File: src/rtl/cpu_pkg.sv
// Shared definitions for the single-cycle MIPS CPU: fetch FSM states,
// the NOP encoding and the primary opcodes the decoder also uses.
package cpu_pkg;

  // Fetch unit sequencing: request a word, then hold it while it executes.
  typedef enum logic {
    FETCH = 1'b0,
    EXEC  = 1'b1
  } fetch_state_t;

  // Instruction register contents after reset (sll $0,$0,0).
  localparam logic [31:0] NOP = 32'h0000_0000;

  // Primary opcodes (instruction bits [31:26]) shared with the decoder.
  localparam logic [5:0] OP_RTYPE = 6'h00;
  localparam logic [5:0] OP_J     = 6'h02;
  localparam logic [5:0] OP_JAL   = 6'h03;
  localparam logic [5:0] OP_BEQ   = 6'h04;
  localparam logic [5:0] OP_BNE   = 6'h05;
  localparam logic [5:0] OP_ADDI  = 6'h08;
  localparam logic [5:0] OP_ADDIU = 6'h09;
  localparam logic [5:0] OP_SLTI  = 6'h0A;
  localparam logic [5:0] OP_ANDI  = 6'h0C;
  localparam logic [5:0] OP_ORI   = 6'h0D;
  localparam logic [5:0] OP_LUI   = 6'h0F;
  localparam logic [5:0] OP_LW    = 6'h23;
  localparam logic [5:0] OP_SW    = 6'h2B;

  // R-type function field for jr, used by the decoder to raise JumpReg.
  localparam logic [5:0] FUNCT_JR = 6'h08;

endpackage

File: src/rtl/next_pc_logic.sv
// Combinational next-PC selection: jr > j/jal > taken branch > fall-through.
// Every add is 32-bit modulo, so the top of the address space wraps to 0.
module next_pc_logic (
  input  logic [31:0] pc_plus4,
  input  logic        branch,
  input  logic        zero,
  input  logic        jump,
  input  logic        jump_reg,
  input  logic [15:0] imm16,
  input  logic [25:0] target_instr,
  input  logic [31:0] jr_target,
  output logic [31:0] next_pc,
  output logic        misalign
);

  logic [31:0] branch_offset;
  logic [31:0] branch_target;
  logic [31:0] jump_target;
  logic [31:0] reg_target;

  // Word offset sign-extended and scaled to bytes; the adder drops the carry.
  assign branch_offset = {{14{imm16[15]}}, imm16, 2'b00};
  assign branch_target = pc_plus4 + branch_offset;
  assign jump_target   = {pc_plus4[31:28], target_instr, 2'b00};
  // The register target is forced word-aligned; the low bits only flag an error.
  assign reg_target    = {jr_target[31:2], 2'b00};

  // Priority select of the redirect source, fall-through by default.
  // NOTE: every output of a combinational block gets a value on every path
  // (default first), otherwise synthesis infers a latch to hold the old value.
  always_comb begin
    next_pc  = pc_plus4;
    misalign = 1'b0;
    if (jump_reg) begin
      next_pc  = reg_target;
      misalign = |jr_target[1:0];
    end else if (jump) begin
      next_pc = jump_target;
    end else if (branch && zero) begin
      next_pc = branch_target;
    end
  end

endmodule

File: src/rtl/instruction_fetch.sv
// Instruction fetch unit: PC register, one-word fetch handshake with the
// instruction memory, instruction hold register and next-PC sequencing.
module instruction_fetch
  import cpu_pkg::*;
#(
  parameter logic [31:0] RESET_PC = 32'h0000_0000
) (
  input  logic        clk,
  input  logic        reset,
  output logic [31:0] imem_addr,
  output logic        imem_req,
  input  logic        imem_ready,
  input  logic [31:0] imem_rdata,
  output logic [31:0] instruction,
  output logic        instr_valid,
  input  logic        advance,
  input  logic        Branch,
  input  logic        Zero,
  input  logic        Jump,
  input  logic        JumpReg,
  input  logic [15:0] Imm16,
  input  logic [25:0] TargetInstr,
  input  logic [31:0] jr_target,
  output logic [31:0] pc,
  output logic [31:0] pc_plus4,
  output logic        pc_misaligned
);

  fetch_state_t state, state_next;
  logic         load_instr;
  logic         load_pc;
  logic [31:0]  next_pc;
  logic         misalign;

  assign pc_plus4  = pc + 32'd4;
  assign imem_addr = pc;

  next_pc_logic u_next_pc (
    .pc_plus4     (pc_plus4),
    .branch       (Branch),
    .zero         (Zero),
    .jump         (Jump),
    .jump_reg     (JumpReg),
    .imm16        (Imm16),
    .target_instr (TargetInstr),
    .jr_target    (jr_target),
    .next_pc      (next_pc),
    .misalign     (misalign)
  );

  // Handshake sequencing: request in FETCH, present the word in EXEC.
  always_comb begin
    state_next  = state;
    imem_req    = 1'b0;
    instr_valid = 1'b0;
    load_instr  = 1'b0;
    load_pc     = 1'b0;
    unique case (state)
      FETCH: begin
        imem_req = 1'b1;
        if (imem_ready) begin
          load_instr = 1'b1;
          state_next = EXEC;
        end
      end
      EXEC: begin
        instr_valid = 1'b1;
        if (advance) begin
          load_pc    = 1'b1;
          state_next = FETCH;
        end
      end
      default: state_next = FETCH;
    endcase
  end

  // State, PC, instruction and sticky error registers; reset wins over everything,
  // so a response arriving during reset is dropped and fetch restarts at RESET_PC.
  // NOTE: clocked state uses non-blocking assignments so every register samples
  // pre-edge values and simulation matches the synthesized flops.
  always_ff @(posedge clk) begin
    if (reset) begin
      state         <= FETCH;
      pc            <= RESET_PC;
      instruction   <= NOP;
      pc_misaligned <= 1'b0;
    end else begin
      state <= state_next;
      if (load_instr) begin
        instruction <= imem_rdata;
      end
      if (load_pc) begin
        pc <= next_pc;
        if (misalign) begin
          pc_misaligned <= 1'b1;
        end
      end
    end
  end

endmodule

File: config.mk
export PLATFORM = asap7
export DESIGN_NAME = instruction_fetch
export DESIGN_NICKNAME = d
export VERILOG_FILES = /design/src/rtl/cpu_pkg.sv /design/src/rtl/next_pc_logic.sv /design/src/rtl/instruction_fetch.sv
export SDC_FILE = /design/constraint.sdc
export NUM_CORES = 1
export LEC_CHECK = 0
export BUFFER_PORTS_ARGS = -buffer_cell BUFx2_ASAP7_75t_R
export CAP_MARGIN = 20
export CORE_MARGIN = 1
export CORE_UTILIZATION = 55
export CORNER = TC
export CTS_BUF_LIST = BUFx8_ASAP7_75t_R
export DETAILED_ROUTE_END_ITERATION = 12
export PLACE_DENSITY = 0.92
export SYNTH_ARGS = -nofsm -noshare
export SYNTH_HDL_FRONTEND = slang
export SYNTH_SLANG_ARGS = --single-unit
File: constraint.sdc
# times in ps, capacitances in fF
create_clock -name clk -period 760 [get_ports clk]
set_input_delay 38 -clock clk [delete_from_list [all_inputs] [get_ports clk]]
set_output_delay 38 -clock clk [all_outputs]
set_load 0.5 [all_outputs]
File: asap7_excerpts/config.mk
# Some lines of asap7/config.mk
# The design's config.mk overrides what is set with ?=.
export DONT_USE_CELLS          = *x1p*_ASAP7* *xp*_ASAP7*
export DONT_USE_CELLS          += SDF* ICG*
export PLACE_DENSITY ?= 0.60
export MIN_ROUTING_LAYER       ?= M2
export MIN_CLK_ROUTING_LAYER   ?= M4
export MAX_ROUTING_LAYER       ?= M7
File: asap7_excerpts/tech.lef
# Some lines of asap7/lef/asap7_tech_1x_201209.lef
LAYER M2
  TYPE ROUTING ;
  DIRECTION HORIZONTAL ;
  WIDTH 0.018 ;
  PITCH 0.045 0.036 ;
END M2
LAYER M3
  TYPE ROUTING ;
  DIRECTION VERTICAL ;
  PITCH 0.036 ;
  WIDTH 0.018 ;
END M3
LAYER M4
  TYPE ROUTING ;
  DIRECTION HORIZONTAL ;
  PITCH 0.048 ;
  WIDTH 0.024 ;
END M4
LAYER M5
  TYPE ROUTING ;
  DIRECTION VERTICAL ;
  PITCH 0.048 ;
  WIDTH 0.024 ;
END M5
LAYER M6
  TYPE ROUTING ;
  DIRECTION HORIZONTAL ;
  PITCH 0.064 ;
  WIDTH 0.032 ;
END M6
LAYER M7
  TYPE ROUTING ;
  DIRECTION VERTICAL ;
  PITCH 0.064 ;
  WIDTH 0.032 ;
  TYPE ROUTING ;
  DIRECTION VERTICAL ;
END M7
# Some lines of asap7/lef/asap7sc7p5t_28_R_1x_220121a.lef
SITE asap7sc7p5t
  CLASS CORE ;
  SIZE 0.054 BY 0.270 ;
END asap7sc7p5t
File: asap7_excerpts/setRC.tcl
# Some lines of asap7/setRC.tcl
# Resistance in kohm and capacitance in fF, per um of wire. Final timing uses extracted values instead.
set_layer_rc -layer M2 -resistance 4.62311E-02 -capacitance 1.84542E-01
set_layer_rc -layer M3 -resistance 3.63251E-02 -capacitance 1.53955E-01
set_layer_rc -layer M4 -resistance 2.03083E-02 -capacitance 1.89434E-01
set_layer_rc -layer M5 -resistance 1.93005E-02 -capacitance 1.71593E-01
set_layer_rc -layer M6 -resistance 1.18619E-02 -capacitance 1.76146E-01
set_layer_rc -layer M7 -resistance 1.25311E-02 -capacitance 1.47030E-01
set_wire_rc -signal -resistance 3.23151E-02 -capacitance 1.73323E-01
set_wire_rc -clock -resistance 5.13971E-02 -capacitance 1.44549E-01
File: asap7_excerpts/cells.lib
/* Parts of the Liberty data used for synthesis and timing (excerpt, values as in the source).
   Cells: for some kinds of gate, the type with the most total area after synthesis of run 1. Some
   cells of the worst setup path after layout of run 1 are included. Some of that path's arcs have
   their delay table, with only the index points near the path's slews and loads. Of an arc's
   conditions, only those that set its delay on the path are kept. Units and nominal conditions, the
   same in each file, are given once. Other cells, attributes and tables are omitted. */
/* asap7/lib/NLDM/asap7sc7p5t_AO_RVT_TT_nldm_211120.lib.gz */
library (asap7sc7p5t_AO_RVT_TT_nldm_211120) {
  delay_model : table_lookup;
  capacitive_load_unit (1,ff);
  leakage_power_unit : "1pW";
  time_unit : "1ps";
  voltage_unit : "1V";
  nom_temperature : 25;
  nom_voltage : 0.7;
  operating_conditions (PVT_0P7V_25C) {
    process : 1;
    temperature : 25;
    voltage : 0.7;
  }
  lu_table_template (delay_template_7x7_x1) {
    variable_1 : input_net_transition;
    variable_2 : total_output_net_capacitance;
  }
  cell (AO22x1_ASAP7_75t_R) {
    area : 0.13122;
    pin (Y) {
      direction : output;
      function : "(A1 * A2) + (B1 * B2)";
      timing () {
        related_pin : "B1";
        timing_sense : positive_unate;
        timing_type : combinational;
        when : "(!A1 * A2 * B2)";
        cell_fall (delay_template_7x7_x1) {
          index_1 ("5, 10, 20");
          index_2 ("2.88, 5.76");
          values ( \
            "33.6688, 43.6083", \
            "35.0247, 44.967", \
            "38.3066, 48.2587" \
          );
        }
      }
    }
    pin (A1) {
      direction : input;
      capacitance : 0.373286;
      rise_capacitance : 0.373286;
      fall_capacitance : 0.372736;
    }
    pin (A2) {
      direction : input;
      capacitance : 0.408576;
      rise_capacitance : 0.404259;
      fall_capacitance : 0.408576;
    }
    pin (B1) {
      direction : input;
      capacitance : 0.396932;
      rise_capacitance : 0.396932;
      fall_capacitance : 0.391589;
    }
    pin (B2) {
      direction : input;
      capacitance : 0.423442;
      rise_capacitance : 0.423442;
      fall_capacitance : 0.423239;
    }
  }
}
/* asap7/lib/NLDM/asap7sc7p5t_INVBUF_RVT_TT_nldm_220122.lib.gz */
library (asap7sc7p5t_INVBUF_RVT_TT_nldm_211120) {
  lu_table_template (delay_template_7x7_x1) {
    variable_1 : input_net_transition;
    variable_2 : total_output_net_capacitance;
  }
  cell (BUFx2_ASAP7_75t_R) {
    area : 0.0729;
    leakage_power () {
      value : 136.426;
    }
    pin (Y) {
      direction : output;
      function : "A";
    }
    pin (A) {
      direction : input;
      capacitance : 0.534279;
      rise_capacitance : 0.534279;
      fall_capacitance : 0.53423;
    }
  }
  cell (INVx1_ASAP7_75t_R) {
    area : 0.04374;
    pin (Y) {
      direction : output;
      function : "!A";
      timing () {
        related_pin : "A";
        timing_sense : negative_unate;
        timing_type : combinational;
        cell_rise (delay_template_7x7_x1) {
          index_1 ("10, 20");
          index_2 ("1.44, 2.88, 5.76");
          values ( \
            "11.6159, 17.3129, 28.738", \
            "15.2686, 21.1646, 32.4575" \
          );
        }
      }
    }
    pin (A) {
      direction : input;
      capacitance : 0.619928;
      rise_capacitance : 0.619928;
      fall_capacitance : 0.619647;
    }
  }
}
/* asap7/lib/NLDM/asap7sc7p5t_OA_RVT_TT_nldm_211120.lib.gz */
library (asap7sc7p5t_OA_RVT_TT_nldm_211120) {
  lu_table_template (delay_template_7x7_x1) {
    variable_1 : input_net_transition;
    variable_2 : total_output_net_capacitance;
  }
  cell (OA211x2_ASAP7_75t_R) {
    area : 0.11664;
    leakage_power () {
      value : 158.446;
    }
    pin (Y) {
      direction : output;
      function : "(A1 * B * C) + (A2 * B * C)";
      timing () {
        related_pin : "A2";
        timing_sense : positive_unate;
        timing_type : combinational;
        cell_fall (delay_template_7x7_x1) {
          index_1 ("10, 20");
          index_2 ("1.44, 2.88");
          values ( \
            "32.887, 36.8456", \
            "35.7935, 39.7477" \
          );
        }
      }
    }
    pin (A1) {
      direction : input;
      capacitance : 0.488092;
      rise_capacitance : 0.483123;
      fall_capacitance : 0.488092;
    }
    pin (A2) {
      direction : input;
      capacitance : 0.516908;
      rise_capacitance : 0.516651;
      fall_capacitance : 0.516908;
    }
    pin (B) {
      direction : input;
      capacitance : 0.393812;
      rise_capacitance : 0.393812;
      fall_capacitance : 0.387549;
    }
    pin (C) {
      direction : input;
      capacitance : 0.404454;
      rise_capacitance : 0.404454;
      fall_capacitance : 0.395856;
    }
  }
}
/* asap7/lib/NLDM/asap7sc7p5t_SEQ_RVT_TT_nldm_220123.lib */
library (asap7sc7p5t_SEQ_RVT_TT_nldm_220123) {
  lu_table_template (delay_template_7x7) {
    variable_1 : input_net_transition;
    variable_2 : total_output_net_capacitance;
  }
  cell (DFFHQNx1_ASAP7_75t_R) {
    area : 0.2916;
    leakage_power () {
      value : 229.737;
    }
    pin (QN) {
      direction : output;
      function : "IQN";
      timing () {
        related_pin : "CLK";
        timing_sense : non_unate;
        timing_type : rising_edge;
        cell_fall (delay_template_7x7) {
          index_1 ("5, 10, 20");
          index_2 ("2.88, 5.76, 11.52, 23.04");
          values ( \
            "58.9449, 71.3712, 92.0028, 130.155", \
            "60.6831, 73.1098, 93.7363, 131.906", \
            "63.9543, 76.3841, 97.0178, 135.181" \
          );
        }
      }
    }
    pin (CLK) {
      direction : input;
      capacitance : 0.474736;
      rise_capacitance : 0.474467;
      fall_capacitance : 0.474736;
    }
    pin (D) {
      direction : input;
      capacitance : 0.558822;
      rise_capacitance : 0.558822;
      fall_capacitance : 0.555706;
    }
    ff (IQN,IQNN) {
      clocked_on : "CLK";
      next_state : "!D";
    }
  }
}
/* asap7/lib/NLDM/asap7sc7p5t_SIMPLE_RVT_TT_nldm_211120.lib.gz */
library (asap7sc7p5t_SIMPLE_RVT_TT_nldm_211120) {
  lu_table_template (delay_template_7x7_x1) {
    variable_1 : input_net_transition;
    variable_2 : total_output_net_capacitance;
  }
  cell (AND4x1_ASAP7_75t_R) {
    area : 0.10206;
    pin (Y) {
      direction : output;
      function : "(A * B * C * D)";
      timing () {
        related_pin : "C";
        timing_sense : positive_unate;
        timing_type : combinational;
        cell_fall (delay_template_7x7_x1) {
          index_1 ("20, 40");
          index_2 ("0.72, 1.44");
          values ( \
            "20.7976, 23.5052", \
            "26.3969, 29.1958" \
          );
        }
      }
    }
    pin (A) {
      direction : input;
      capacitance : 0.59462;
      rise_capacitance : 0.593463;
      fall_capacitance : 0.59462;
    }
    pin (B) {
      direction : input;
      capacitance : 0.552521;
      rise_capacitance : 0.552521;
      fall_capacitance : 0.541169;
    }
    pin (C) {
      direction : input;
      capacitance : 0.549304;
      rise_capacitance : 0.549304;
      fall_capacitance : 0.53609;
    }
    pin (D) {
      direction : input;
      capacitance : 0.567779;
      rise_capacitance : 0.567779;
      fall_capacitance : 0.554802;
    }
  }
  cell (FAx1_ASAP7_75t_R) {
    area : 0.20412;
    pin (CON) {
      direction : output;
      function : "(!A * !B) + (!A * !CI) + (!B * !CI)";
      timing () {
        related_pin : "B";
        timing_sense : negative_unate;
        timing_type : combinational;
        when : "(A * !CI)";
        cell_fall (delay_template_7x7_x1) {
          index_1 ("20, 40");
          index_2 ("2.88, 5.76, 11.52");
          values ( \
            "33.1976, 49.7263, 82.5857", \
            "39.6323, 56.3047, 89.08" \
          );
        }
      }
    }
    pin (SN) {
      direction : output;
      function : "(A * B * !CI) + (A * !B * CI) + (!A * B * CI) + (!A * !B * !CI)";
    }
    pin (A) {
      direction : input;
      capacitance : 1.82696;
      rise_capacitance : 1.82329;
      fall_capacitance : 1.82696;
    }
    pin (B) {
      direction : input;
      capacitance : 1.99671;
      rise_capacitance : 1.99586;
      fall_capacitance : 1.99671;
    }
    pin (CI) {
      direction : input;
      capacitance : 1.49446;
      rise_capacitance : 1.4923;
      fall_capacitance : 1.49446;
    }
  }
  cell (OR4x1_ASAP7_75t_R) {
    area : 0.10206;
    pin (Y) {
      direction : output;
      function : "(A) + (B) + (C) + (D)";
      timing () {
        related_pin : "D";
        timing_sense : positive_unate;
        timing_type : combinational;
        cell_fall (delay_template_7x7_x1) {
          index_1 ("5, 10");
          index_2 ("0.72, 1.44, 2.88");
          values ( \
            "36.674, 40.7448, 47.3437", \
            "37.6846, 41.7428, 48.3407" \
          );
        }
      }
    }
    pin (A) {
      direction : input;
      capacitance : 0.596175;
      rise_capacitance : 0.596175;
      fall_capacitance : 0.592498;
    }
    pin (B) {
      direction : input;
      capacitance : 0.551855;
      rise_capacitance : 0.541074;
      fall_capacitance : 0.551855;
    }
    pin (C) {
      direction : input;
      capacitance : 0.547777;
      rise_capacitance : 0.537029;
      fall_capacitance : 0.547777;
    }
    pin (D) {
      direction : input;
      capacitance : 0.567232;
      rise_capacitance : 0.554792;
      fall_capacitance : 0.567232;
    }
  }
  cell (XNOR2x2_ASAP7_75t_R) {
    area : 0.16038;
    leakage_power () {
      value : 236.537;
    }
    pin (Y) {
      direction : output;
      function : "(A * B) + (!A * !B)";
    }
    pin (A) {
      direction : input;
      capacitance : 0.972655;
      rise_capacitance : 0.968393;
      fall_capacitance : 0.972655;
    }
    pin (B) {
      direction : input;
      capacitance : 0.940348;
      rise_capacitance : 0.940348;
      fall_capacitance : 0.83577;
    }
  }
}
Word-level counts from Yosys, hierarchy flattened --
Index checks and enable logic that the tools add are counted.
Cells by class: $add $sub $neg 2, muxes and demuxes 12, bitwise gates (word level) 1, reduce and logical (&&, ||, !) cells 3
Operator list (number):
- 32-bit 2-to-1 mux | 3
- 32-bit by 3-bit adder with 32-bit output, second input constant | 1
- 32-bit adder | 1
- 1-bit 2-to-1 mux | 8
- 1-bit case mux with 2 select lines | 1
- 2-bit AND reduction | 1
- 2-bit OR reduction | 1
- 1-bit logical AND | 1
- 1-bit inverter | 1
Word-level totals: register bits 66, bits of input ports 114, output and inout bits 131, word-level logic and storage cells 22

Longest topological paths before layout --
Gate-level depths: netlist of run 1.
depth after elaboration 5, depth in mapped cells 17, gate-level depth less buffers 16

Cells and area by module --
Synthesis of run 1 repeated with hierarchy kept, for this count alone.
Unflattened totals: cells, all modules 797, area, all modules 91.927 um2
Modules (own cells, without submodules):
- instruction_fetch | times used 1, cells each 396, area an instance 48.056 um2, seq. area each 19.246 um2
- next_pc_logic | times used 1, cells each 401, area an instance 43.871 um2, seq. area each 0.000 um2

Worst setup path before layout of run 1 --
Ideal clock, no wire load.
kind register to register, from register pc[2], in the netlist imem_addr[2], to register pc[25], in the netlist imem_addr[25], library setup time 17.4 ps, arrival 569.2 ps, required time 742.6 ps, setup slack 173.3 ps, cell stages (with the launch flop) 18, path buffers 1, period minus slack after synthesis 586.7 ps, path through DFFHQNx1 BUFx2 XOR2x2 INVx1 FAx1 FAx1 INVx1 AND5x1 OR4x1 OA211x2 AO22x1 OA31x2 OA211x2 OA21x2 AND4x1 AO21x1 XOR2x2 OA21x2
Between the ends: word-level cells in the longest chain between the ends 5
RTL lines:
- from (decl) | RTL line instruction_fetch.sv:24 | output logic [31:0] pc,
- from (signal assigned) | RTL line instruction_fetch.sv:93 | pc <= next_pc;
- 32-bit by 3-bit adder with 32-bit output | RTL line instruction_fetch.sv:35 | assign pc_plus4 = pc + 32'd4;
- net pc_plus4[3] | RTL line instruction_fetch.sv:25 | output logic [31:0] pc_plus4,
- 32-bit adder | RTL line next_pc_logic.sv:23 | assign branch_target = pc_plus4 + branch_offset;
- 32-bit 2-to-1 mux | RTL line next_pc_logic.sv:39 | end else if (branch && zero) begin
- 32-bit 2-to-1 mux | RTL line next_pc_logic.sv:37 | end else if (jump) begin
- 32-bit 2-to-1 mux | RTL line next_pc_logic.sv:34 | if (jump_reg) begin
The timed path passes the listed nets, and every way through them passes these cells. A chain may end at the register's enable or synchronous reset.

Worst setup path in the final report of run 1 --
from register pc[2], in the netlist imem_addr[2], to register pc[25], in the netlist imem_addr[25]
Between the ends: word-level cells in the longest chain between the ends 5
RTL lines (RTL line):
- 32-bit by 3-bit adder with 32-bit output * | instruction_fetch.sv:35
- 32-bit adder | next_pc_logic.sv:23
- 32-bit 2-to-1 mux * | next_pc_logic.sv:39
- 32-bit 2-to-1 mux * | next_pc_logic.sv:37
- 32-bit 2-to-1 mux * | next_pc_logic.sv:34
Mark *: on every way between the ends. The rest lies on a longest branch, timed or not.

The excerpt's cells in the synthesized netlist of run 1 --
Instances and area:
- DFFHQNx1 | number 64, area of all instances 18.662 um2
- XNOR2x2 | number 59, area of all instances 9.462 um2
- OA211x2 | number 62, area of all instances 7.232 um2
- BUFx2 | number 92, area of all instances 6.707 um2
- INVx1 | number 102, area of all instances 4.461 um2
- OR4x1 | number 18, area of all instances 1.837 um2
- AND4x1 | number 12, area of all instances 1.225 um2
- AO22x1 | number 8, area of all instances 1.050 um2
- FAx1 | number 2, area of all instances 0.408 um2
- other types (38) | number 517, area of all instances 54.865 um2
- all cells | number 936, area of all instances 105.909 um2

Cell delays on the worst setup path of the routed design of run 1 --
Extracted parasitics: loads include the wires, and delays are computed at the effective capacitance, not at the whole load.
Launch: kind register to register, launch clock arrival 53.2 ps
Arc by arc:
- DFFHQNx1 | timing arc CLK to QN, edges rise to fall, input wire delay 0.0 ps, input slew 16.3 ps, fanout 8, load 6.65 fF, cell delay 78.1 ps
- XOR2x2 | timing arc A to Y, edges fall to fall, input wire delay 0.4 ps, input slew 60.8 ps, fanout 3, load 1.90 fF, cell delay 43.6 ps
- INVx1 | timing arc A to Y, edges fall to rise, input wire delay 0.1 ps, input slew 14.7 ps, fanout 1, load 2.12 fF, cell delay 16.0 ps
- FAx1 | timing arc B to CON, edges rise to fall, input wire delay 0.1 ps, input slew 22.5 ps, fanout 3, load 3.70 fF, cell delay 38.7 ps
- FAx1 | timing arc CI to CON, edges fall to rise, input wire delay 0.1 ps, input slew 60.0 ps, fanout 3, load 3.49 fF, cell delay 58.4 ps
- INVx1 | timing arc A to Y, edges rise to fall, input wire delay 0.2 ps, input slew 84.8 ps, fanout 4, load 3.03 fF, cell delay 34.5 ps
- AND5x1 | timing arc E to Y, edges fall to fall, input wire delay 0.2 ps, input slew 40.0 ps, fanout 1, load 0.60 fF, cell delay 35.1 ps
- OR4x1 | timing arc D to Y, edges fall to fall, input wire delay 0.0 ps, input slew 8.7 ps, fanout 1, load 0.69 fF, cell delay 37.2 ps
- OA211x2 | timing arc A2 to Y, edges fall to fall, input wire delay 0.1 ps, input slew 14.0 ps, fanout 3, load 2.36 fF, cell delay 36.4 ps
- AO22x1 | timing arc B1 to Y, edges fall to fall, input wire delay 0.3 ps, input slew 18.8 ps, fanout 3, load 3.40 fF, cell delay 39.6 ps
- OA31x2 | timing arc A3 to Y, edges fall to fall, input wire delay 0.2 ps, input slew 29.5 ps, fanout 2, load 1.33 fF, cell delay 29.9 ps
- OA211x2 | timing arc A2 to Y, edges fall to fall, input wire delay 0.1 ps, input slew 12.9 ps, fanout 1, load 0.80 fF, cell delay 32.0 ps
- OA21x2 | timing arc A1 to Y, edges fall to fall, input wire delay 0.1 ps, input slew 13.2 ps, fanout 5, load 3.96 fF, cell delay 31.4 ps
- AND4x1 | timing arc C to Y, edges fall to fall, input wire delay 0.4 ps, input slew 20.5 ps, fanout 1, load 0.69 fF, cell delay 20.8 ps
- AO21x1 | timing arc B to Y, edges fall to fall, input wire delay 0.1 ps, input slew 10.0 ps, fanout 1, load 1.07 fF, cell delay 23.5 ps
- XOR2x2 | timing arc B to Y, edges fall to rise, input wire delay 0.1 ps, input slew 12.2 ps, fanout 1, load 0.68 fF, cell delay 33.0 ps
- OA21x2 | timing arc A1 to Y, edges rise to rise, input wire delay 0.1 ps, input slew 9.5 ps, fanout 1, load 0.62 fF, cell delay 20.3 ps
End of the path: arrival 664.1 ps, required time 801.7 ps, setup slack 137.6 ps

==> metrics.md, run 1 <==
| Metric | Value |
|---|---|
| Outcome | completed |
| Synth Area per Inst | 0.113 µm² |
| Worst Path Arrival | 664 ps |
| Maxcap violations | 0 |
| First-pass GRT wire length | 4360 µm |
| Critical path class | flip-flop to flip-flop |
| Seq/Total Area, Yosys | 0.176 |
| Die W | 15.9 µm |
| Cells along the critical path | XOR2x2 -> INVx1 -> FAx1 -> FAx1 -> INVx1 -> AND5x1 -> OR4x1 -> OA211x2 -> AO22x1 -> OA31x2 -> OA211x2 -> OA21x2 -> AND4x1 -> AO21x1 -> XOR2x2 -> OA21x2 |
| Layout area overhead | 15.3% |
| Distinct cell type count after synthesis | 47 |
| Dpl cells | 1188 |
| Post-DP HPWL | 2230 µm |
| Top-area cell type share of the netlist area | 0.176 |
| Min Tclk post-route | 622 ps |
| Largest net degree at the start of global routing | 65 |
| Post-CTS Setup Inserts | 0 |
| Clock Sinks | 64 |
| Crit path buf inv count | 2 |
| Slowest Stage Delay on Critical Path | 78 ps |
| Critical Path RT | 802 ps |
| Tcrit/Tclk final | 0.819 |
| Cell Rows | 51 |
| Pre-CTS setup slack | 145 ps |
| Syn Inst Count | 936 |
| Sw power | 0.114 mW |
| Final setup violation count | 0 |
| CTS tree | built |
| Power, Total | 0.332 mW |
| Int Power | 0.218 mW |
| Reg clk slew, reported paths | 19 ps |
| Core Area | 190 µm² |
| RSZ-0062 raised after global routing | false |
| Static leakage | 111 nW |
| DR pass1 iterations | 4 |
| # resized after CTS | 0 |
| Post-synth top flop | DFFHQNx1 |
| Worst skew pair latency | 54 ps |
| Global Route M2 Usage | 0.289 |
| Total grt overflow | 0 |
| Ranking of synthesized cells by area | DFFHQNx1 18%, XNOR2x2 8.9%, OA211x2 6.8% |
| Hold Crit Class | input pin to flip-flop |
| Post-route ant nets | 0 |
| Routed WL per cell | 2.40 µm |
| Die Y | 15.9 µm |
| Sequential Area | 18.7 µm² |
| Num CTS Buffers | 9 |
| Post-Route Utilization | 0.642 |
| Pwr dens | 2720 nW/µm² |
| Post-route DRC | 0 |
| Fmax | 1610 MHz |
| Worst VDD drop | 1710 µV |
| Clock Skews | 3.79 ps |
| Synth area leader | DFFHQNx1 |
| Finished Layout Cells | 1204 |
| Placed Instance Area | 120 µm² |
| Ant diodes | 0 |
| Final Hold Fails | 0 |
| Multi-input gate area | 75.1 µm² |
| Final slew viol count | 0 |
| Clock network fraction of total power | 0.281 |
| Tightest Pin Transition | 206 ps |
| Comb power frac | 0.369 |
| CTS root buf | BUFx8 |
| Cts hold-fix bufs | 0 |
| Switching Fraction | 0.343 |
| Asr flop ratio synth | 0 |
| Die area | 252 µm² |
| Vias per cell | 7.97 |
| Fillers | 973 |
| Vias | 9590 |
| H-tree levels | 3 |
| Critical Path End Type | flip-flop |
| Final worst slack | 138 ps |
| M3 usage | 0.275 |
| Setup TNS | 0 ps |
| Final wirelength | 2890 µm |
| Hold slack | 5.61 ps |
| Yosys warnings | 1 |
| Final RePlAce weighted congestion | 0.614 |
| Number of port buffers | 238 |
| IO Count | 245 |
| Cell area after synthesis | 106 µm² |
| Share of post-route cells with drive strength above 1 | 0.491 |
| Critical Path Fanout Max | 8 |
| Grt M4 use | 0.0504 |
| CP delay by family, top | compound AO/OA/AOI/OAI gates |
| FF+latch count, synth | 64 |
| Layout Nets | 1213 |
| Vias in the first global route | 8682 |
| Worst rel slew slack | 0.357 |
| Clk buf depth | 2 |
| Gr usage total | 0.135 |
| Critical Path Source Type | flip-flop |
| Final Instance Area | 122 µm² |
| Grt peak-use layer | M2 |
| Slowest cell on crit path | DFFHQNx1 |
| 1st-iter DRT viols | 299 |
| Initial Utilization | 0.556 |
| Reg power frac | 0.351 |
[Yosys cell counts, types with 2 or more instances]
library cell,instances
INVx1,102
BUFx2,92
NAND2x1,70
DFFHQNx1,64
OA211x2,62
AO21x1,61
XNOR2x2,59
AND2x2,47
AND3x1,44
OA21x2,42
OR3x1,39
NOR2x1,27
OR2x2,25
AO32x1,19
OR4x1,18
OAI21x1,17
AOI21x1,14
OA31x2,14
AND4x1,12
NOR3x1,12
AO221x1,10
MAJx2,10
AO22x1,8
NAND3x1,8
AOI211x1,7
AND5x1,6
OR5x1,5
XOR2x2,5
AOI22x1,4
AO31x2,3
BUFx3,3
INVx2,3
OA33x2,3
OAI22x1,3
AO211x2,2
BUFx6f,2
FAx1,2
OA22x2,2
XNOR2x1,2
[path summary, 6_finish.rpt]
check / from / end / slack [ps] / cells past startpoint
max: imem_addr[2]$_SDFFE_PP0P_ / imem_addr[25]$_SDFFE_PP0P_ / 138 / 16
min: reset / imem_addr[6]$_SDFFE_PP0P_ / 6 / 2
max reg2reg: imem_addr[2]$_SDFFE_PP0P_ / imem_addr[25]$_SDFFE_PP0P_ / 138 / 16
min reg2reg: pc_misaligned$_SDFFE_PP0P_ / pc_misaligned$_SDFFE_PP0P_ / 68 / 2
[cell usage in the layout (no fill, tap or decap), types with 8 or more instances in the layout]
cell type / synthesis / routed
AND2x2: 47 / 47
AO221x1: 10 / 10
XNOR2x2: 59 / 59
AO21x1: 61 / 61
AND4x1: 12 / 12
OA21x2: 42 / 42
OR4x1: 18 / 18
INVx1: 102 / 102
OA31x2: 14 / 14
NOR2x1: 27 / 27
MAJx2: 10 / 10
DFFHQNx1: 64 / 64
AOI21x1: 14 / 14
OAI21x1: 17 / 17
AO32x1: 19 / 19
AND3x1: 44 / 44
OA211x2: 62 / 62
BUFx2: 92 / 238
BUFx8: 0 / 9
NAND3x1: 8 / 8
NAND2x1: 70 / 70
AO22x1: 8 / 8
OR3x1: 39 / 39
NOR3x1: 12 / 12
OR2x2: 25 / 25
[sequential cells by signal, indices dropped and copies added (netlist names)]
signal and cells:
instruction 32, imem_addr 30, pc_misaligned 1, state 1
[kinds of logic (layout without fill, tap and decap cells)]
logic type               after synthesis  in the layout  share of synthesized area
XOR/XNOR                              66             66                      0.100
AND/OR/NAND/NOR                      315            315                      0.282
AO/OA/AOI/OAI                        274            274                      0.311
buffers and inverters                204            365                      0.114
adder cells (fa/ha/maj)               12             12                     0.0162
flip-flops                            64             64                      0.176
other                                  1              6                   0.000413
[routing by layer]
metal  share of wire  wire length (µm)  up-vias
M7                 0                 0        -
M6                 0                 0        0
M5             0.053               154        0
M4              0.15               438      167
M3              0.48              1370      881
M2              0.32               918     4969
M1                 -                 -     3573
[worst register-to-register path: cells and delay by family (launching register included)]
| kind | cells | stage delay (ps) |
|---|---|---|
| AOI/OAI and AO/OA | 7 | 214 |
| adders and majority gates | 2 | 97 |
| and+or+nand+nor | 3 | 94 |
| DFF | 1 | 78 |
| xor gates and xnor gates | 2 | 77 |
| buffers and inverters | 2 | 51 |
[power by group through the flow]
stage               Sequential (mW)  Combinational (mW)  Clock (mW)
finish                        0.116               0.122      0.0931
global route                  0.117               0.127      0.0964
floorplan                     0.117              0.0958           0
CTS                           0.116               0.122      0.0929
detailed placement            0.120               0.121           0
global placement              0.119               0.120           0
[cell type report]
cell class                      count  share of cell area
Multi-Input combinational cell    667               0.615
Tap cell                          102              0.0243
Inverter                          106              0.0386
Tie cell                            6             0.00215
Timing Repair Buffer              243               0.146
Clock buffer                        9              0.0129
Sequential cell                    64               0.153
Clock inverter                      7             0.00871
Power figures use the tool's default switching activity.
==> run 2: changes to the inputs <==
- ABC_AREA: unset -> 1
- CORE_UTILIZATION: 55 -> 56
- PLACE_DENSITY: 0.92 -> 0.93
- clock period: 760 -> 620 ps (I/O delays scaled with it)
==> metrics.md, run 2 <==
| Metric | Value |
|---|---|
| Ant diodes | 0 (unchanged) |
| Core Area | 199 µm² (was 190 µm²) |
| Reg clk slew, reported paths | 18 ps (was 19 ps) |
| Post-route ant nets | 0 (unchanged) |
| Seq/Total Area, Yosys | 0.164 (was 0.176) |
| Worst rel slew slack | 0.295 (was 0.357) |
| Die Y | 16.3 µm (was 15.9 µm) |
| Vias per cell | 7.21 (was 7.97) |
| Pwr dens | 3090 nW/µm² (was 2720 nW/µm²) |
| Cell area after synthesis | 114 µm² (was 106 µm²) |
| Post-route DRC | 0 (unchanged) |
| Tightest Pin Transition | 226 ps (was 206 ps) |
| Setup TNS | 0 ps (unchanged) |
| Fillers | 1019 (was 973) |
| Asr flop ratio synth | 0 (unchanged) |
| Critical Path Source Type | flip-flop (unchanged) |
| Final slew viol count | 0 (unchanged) |
| Routed WL per cell | 2.28 µm (was 2.40 µm) |
| IO Count | 245 (unchanged) |
| 1st-iter DRT viols | 122 (was 299) |
| Critical Path End Type | flip-flop (unchanged) |
| Routed M4 length | 419 µm (was 438 µm) |
| Total grt overflow | 0 (unchanged) |
| Layout area overhead | 16.6% (was 15.3%) |
| Critical Path RT | 662 ps (was 802 ps) |
| Die W | 16.3 µm (was 15.9 µm) |
| Num CTS Buffers | 9 (unchanged) |
| Max reg flops | 32 (unchanged) |
| Gr usage total | 0.143 (was 0.135) |
| Maxcap violations | 0 (unchanged) |
| Die area | 264 µm² (was 252 µm²) |
| DR pass1 iterations | 4 (unchanged) |
| CTS tree | built (unchanged) |
| RSZ-0062 raised after global routing | false (unchanged) |
| Cell Rows | 52 (was 51) |
| Sequential Area | 18.7 µm² (unchanged) |
| Largest net degree at the start of global routing | 65 (unchanged) |
| Synth area leader | DFFHQNx1 (unchanged) |
| Dpl cells | 1336 (was 1188) |
| Critical path class | flip-flop to flip-flop (unchanged) |
| Hold Crit Class | input pin to flip-flop (unchanged) |
| FF+latch count, synth | 64 (unchanged) |
| H-tree levels | 3 (unchanged) |
| Clock Skews | 3.62 ps (was 3.79 ps) |
| Fmax | 1930 MHz (was 1610 MHz) |
| Post-DP HPWL | 2580 µm (was 2230 µm) |
| First-pass GRT wire length | 4810 µm (was 4360 µm) |
| Distinct cell type count after synthesis | 41 (was 47) |
| Static leakage | 115 nW (was 111 nW) |
| Clk buf depth | 2 (unchanged) |
| Clock Sinks | 64 (unchanged) |
| Number of port buffers | 238 (unchanged) |
| Outcome | completed (unchanged) |
| Ranking of synthesized cells by area | DFFHQNx1 16%, OAI21x1 11%, NAND2x1 11% (was DFFHQNx1 18%, XNOR2x2 8.9%, OA211x2 6.8%) |
| Worst skew pair latency | 56 ps (was 54 ps) |
| Post-CTS Setup Inserts | 0 (unchanged) |
| Yosys warnings | 1 (unchanged) |
| Initial Utilization | 0.571 (was 0.556) |
| Final setup violation count | 0 (unchanged) |
| Most frequent cells in the layout | 250 x BUFx2, 171 x INVx1, 146 x NAND2x1 (was 238 x BUFx2, 102 x INVx1, 70 x NAND2x1) |
| Top cells by count, synth | 171 x INVx1, 146 x NAND2x1, 112 x OAI21x1, 101 x NOR2x1, 81 x AOI21x1 (was 102 x INVx1, 92 x BUFx2, 70 x NAND2x1, 64 x DFFHQNx1, 62 x OA211x2) |
| Vias | 9834 (was 9590) |
| Syn Inst Count | 1056 (was 936) |
| Worst VDD drop | 1420 µV (was 1710 µV) |
| Critical Path Fanout Max | 12 (was 8) |
| Share of post-route cells with drive strength above 1 | 0.371 (was 0.491) |
| Final RePlAce weighted congestion | 0.667 (was 0.614) |
| Worst Path Arrival | 561 ps (was 664 ps) |
| Leading cell type in the layout, fill and taps excluded | BUFx2 (unchanged) |
| WL M3 | 1490 µm (was 1370 µm) |
| Synth Area per Inst | 0.108 µm² (was 0.113 µm²) |
| Tcrit/Tclk final | 0.837 (was 0.819) |
| Top-area cell type share of the netlist area | 0.164 (was 0.176) |
| Min Tclk post-route | 519 ps (was 622 ps) |
| Top-count cell post-synth | INVx1 (unchanged) |
| Most flops, register | instruction (unchanged) |
| CTS root buf | BUFx8 (unchanged) |
| Final Hold Fails | 0 (unchanged) |
| Layout Nets | 1371 (was 1213) |
| WL M2 | 986 µm (was 918 µm) |
| Post-synth top flop | DFFHQNx1 (unchanged) |
| Multi-input gate area | 81.8 µm² (was 75.1 µm²) |
| Vias in the first global route | 9405 (was 8682) |
| Final wirelength | 3110 µm (was 2890 µm) |
| Finished Layout Cells | 1364 (was 1204) |
[run 2: where the power goes]
group | total, mW | switching [mW] | internal (mW)
registers | 0.141 | 0.00811 | 0.133
logic | 0.155 | 0.0881 | 0.0671
clock network | 0.114 | 0.0584 | 0.0559
[run 2: path summary, 6_finish.rpt]
| path | depth (start not counted) | endpoint | slack (ps) | startpoint |
|---|---|---|---|---|
| max | 18 | imem_addr[25]$_SDFFE_PP0P_ | 101 | imem_addr[2]$_SDFFE_PP0P_ |
| min | 3 | imem_addr[25]$_SDFFE_PP0P_ | 0.9 | jr_target[25] |
| max reg2reg | 18 | imem_addr[25]$_SDFFE_PP0P_ | 101 | imem_addr[2]$_SDFFE_PP0P_ |
| min reg2reg | 1 | imem_addr[23]$_SDFFE_PP0P_ | 65 | imem_addr[23]$_SDFFE_PP0P_ |
[run 2: cells by family (layout without fill, tap and decap cells)]
kind of cell | after synthesis | after routing | synth area share
simple gates | 377 | 377 | 0.336
compound gates | 323 | 323 | 0.324
buf+inv | 250 | 449 | 0.118
flops | 64 | 64 | 0.164
xor+xnor | 35 | 35 | 0.0498
fa+ha+maj | 6 | 6 | 0.00819
other cells | 1 | 6 | 0.000384
[run 2: metrics by stage]
stage               cell area, µm²  power (mW)  setup slack, ps  hold WS (ps)  utilization
floorplan                      114       0.260              171          37.6            -
global placement               129       0.296              116          56.2        0.649
detailed placement             129       0.298              104          56.6        0.649
CTS                            133       0.410              105         0.114        0.665
global route                   133       0.422             79.1          1.31        0.666
finish                         133       0.410              101         0.896        0.666
[run 2: final cells by class]
type / count / area share
multi-input cells: 741 / 0.616
flip-flops and latches: 64 / 0.141
repair buffers: 255 / 0.141
inverters: 178 / 0.0595
well taps: 104 / 0.0228
clock buffers: 9 / 0.0119
clock inverters: 7 / 0.00670
tie cells: 6 / 0.00198
[run 2: worst max-delay path: stages, from the launching register on]
cell,delay (ps)
DFFHQNx1,79
NOR2x2,39
NAND2x2,24
NOR2x2,41
NAND2x2,46
INVx3,26
NAND2x1,24
AOI21x1,21
OAI21x1,37
INVx2,17
NAND2x1,25
INVx1,14
NAND2x1,19
INVx1,13
NAND2x1,16
NAND3x1,12
AOI21x1,16
OAI21x1,16
AOI21x1,13
[run 2: timing repair]
item | CTS | global route
hold buffers | 9 | 3
endpoints found under the hold margin | 9 | 3
gates resized for setup | 0 | 0
[run 2: per-layer routing]
metal / track usage / vias to the layer above / share of wire
M2: 0.305 / 5035 / 0.32
M7: 0.00476 / - / 0.0039
M4: 0.0423 / 199 / 0.13
M3: 0.286 / 835 / 0.48
M5: 0.0598 / 7 / 0.064
M6: 0.000240 / 7 / 0.00064
M1: - / 3751 / -
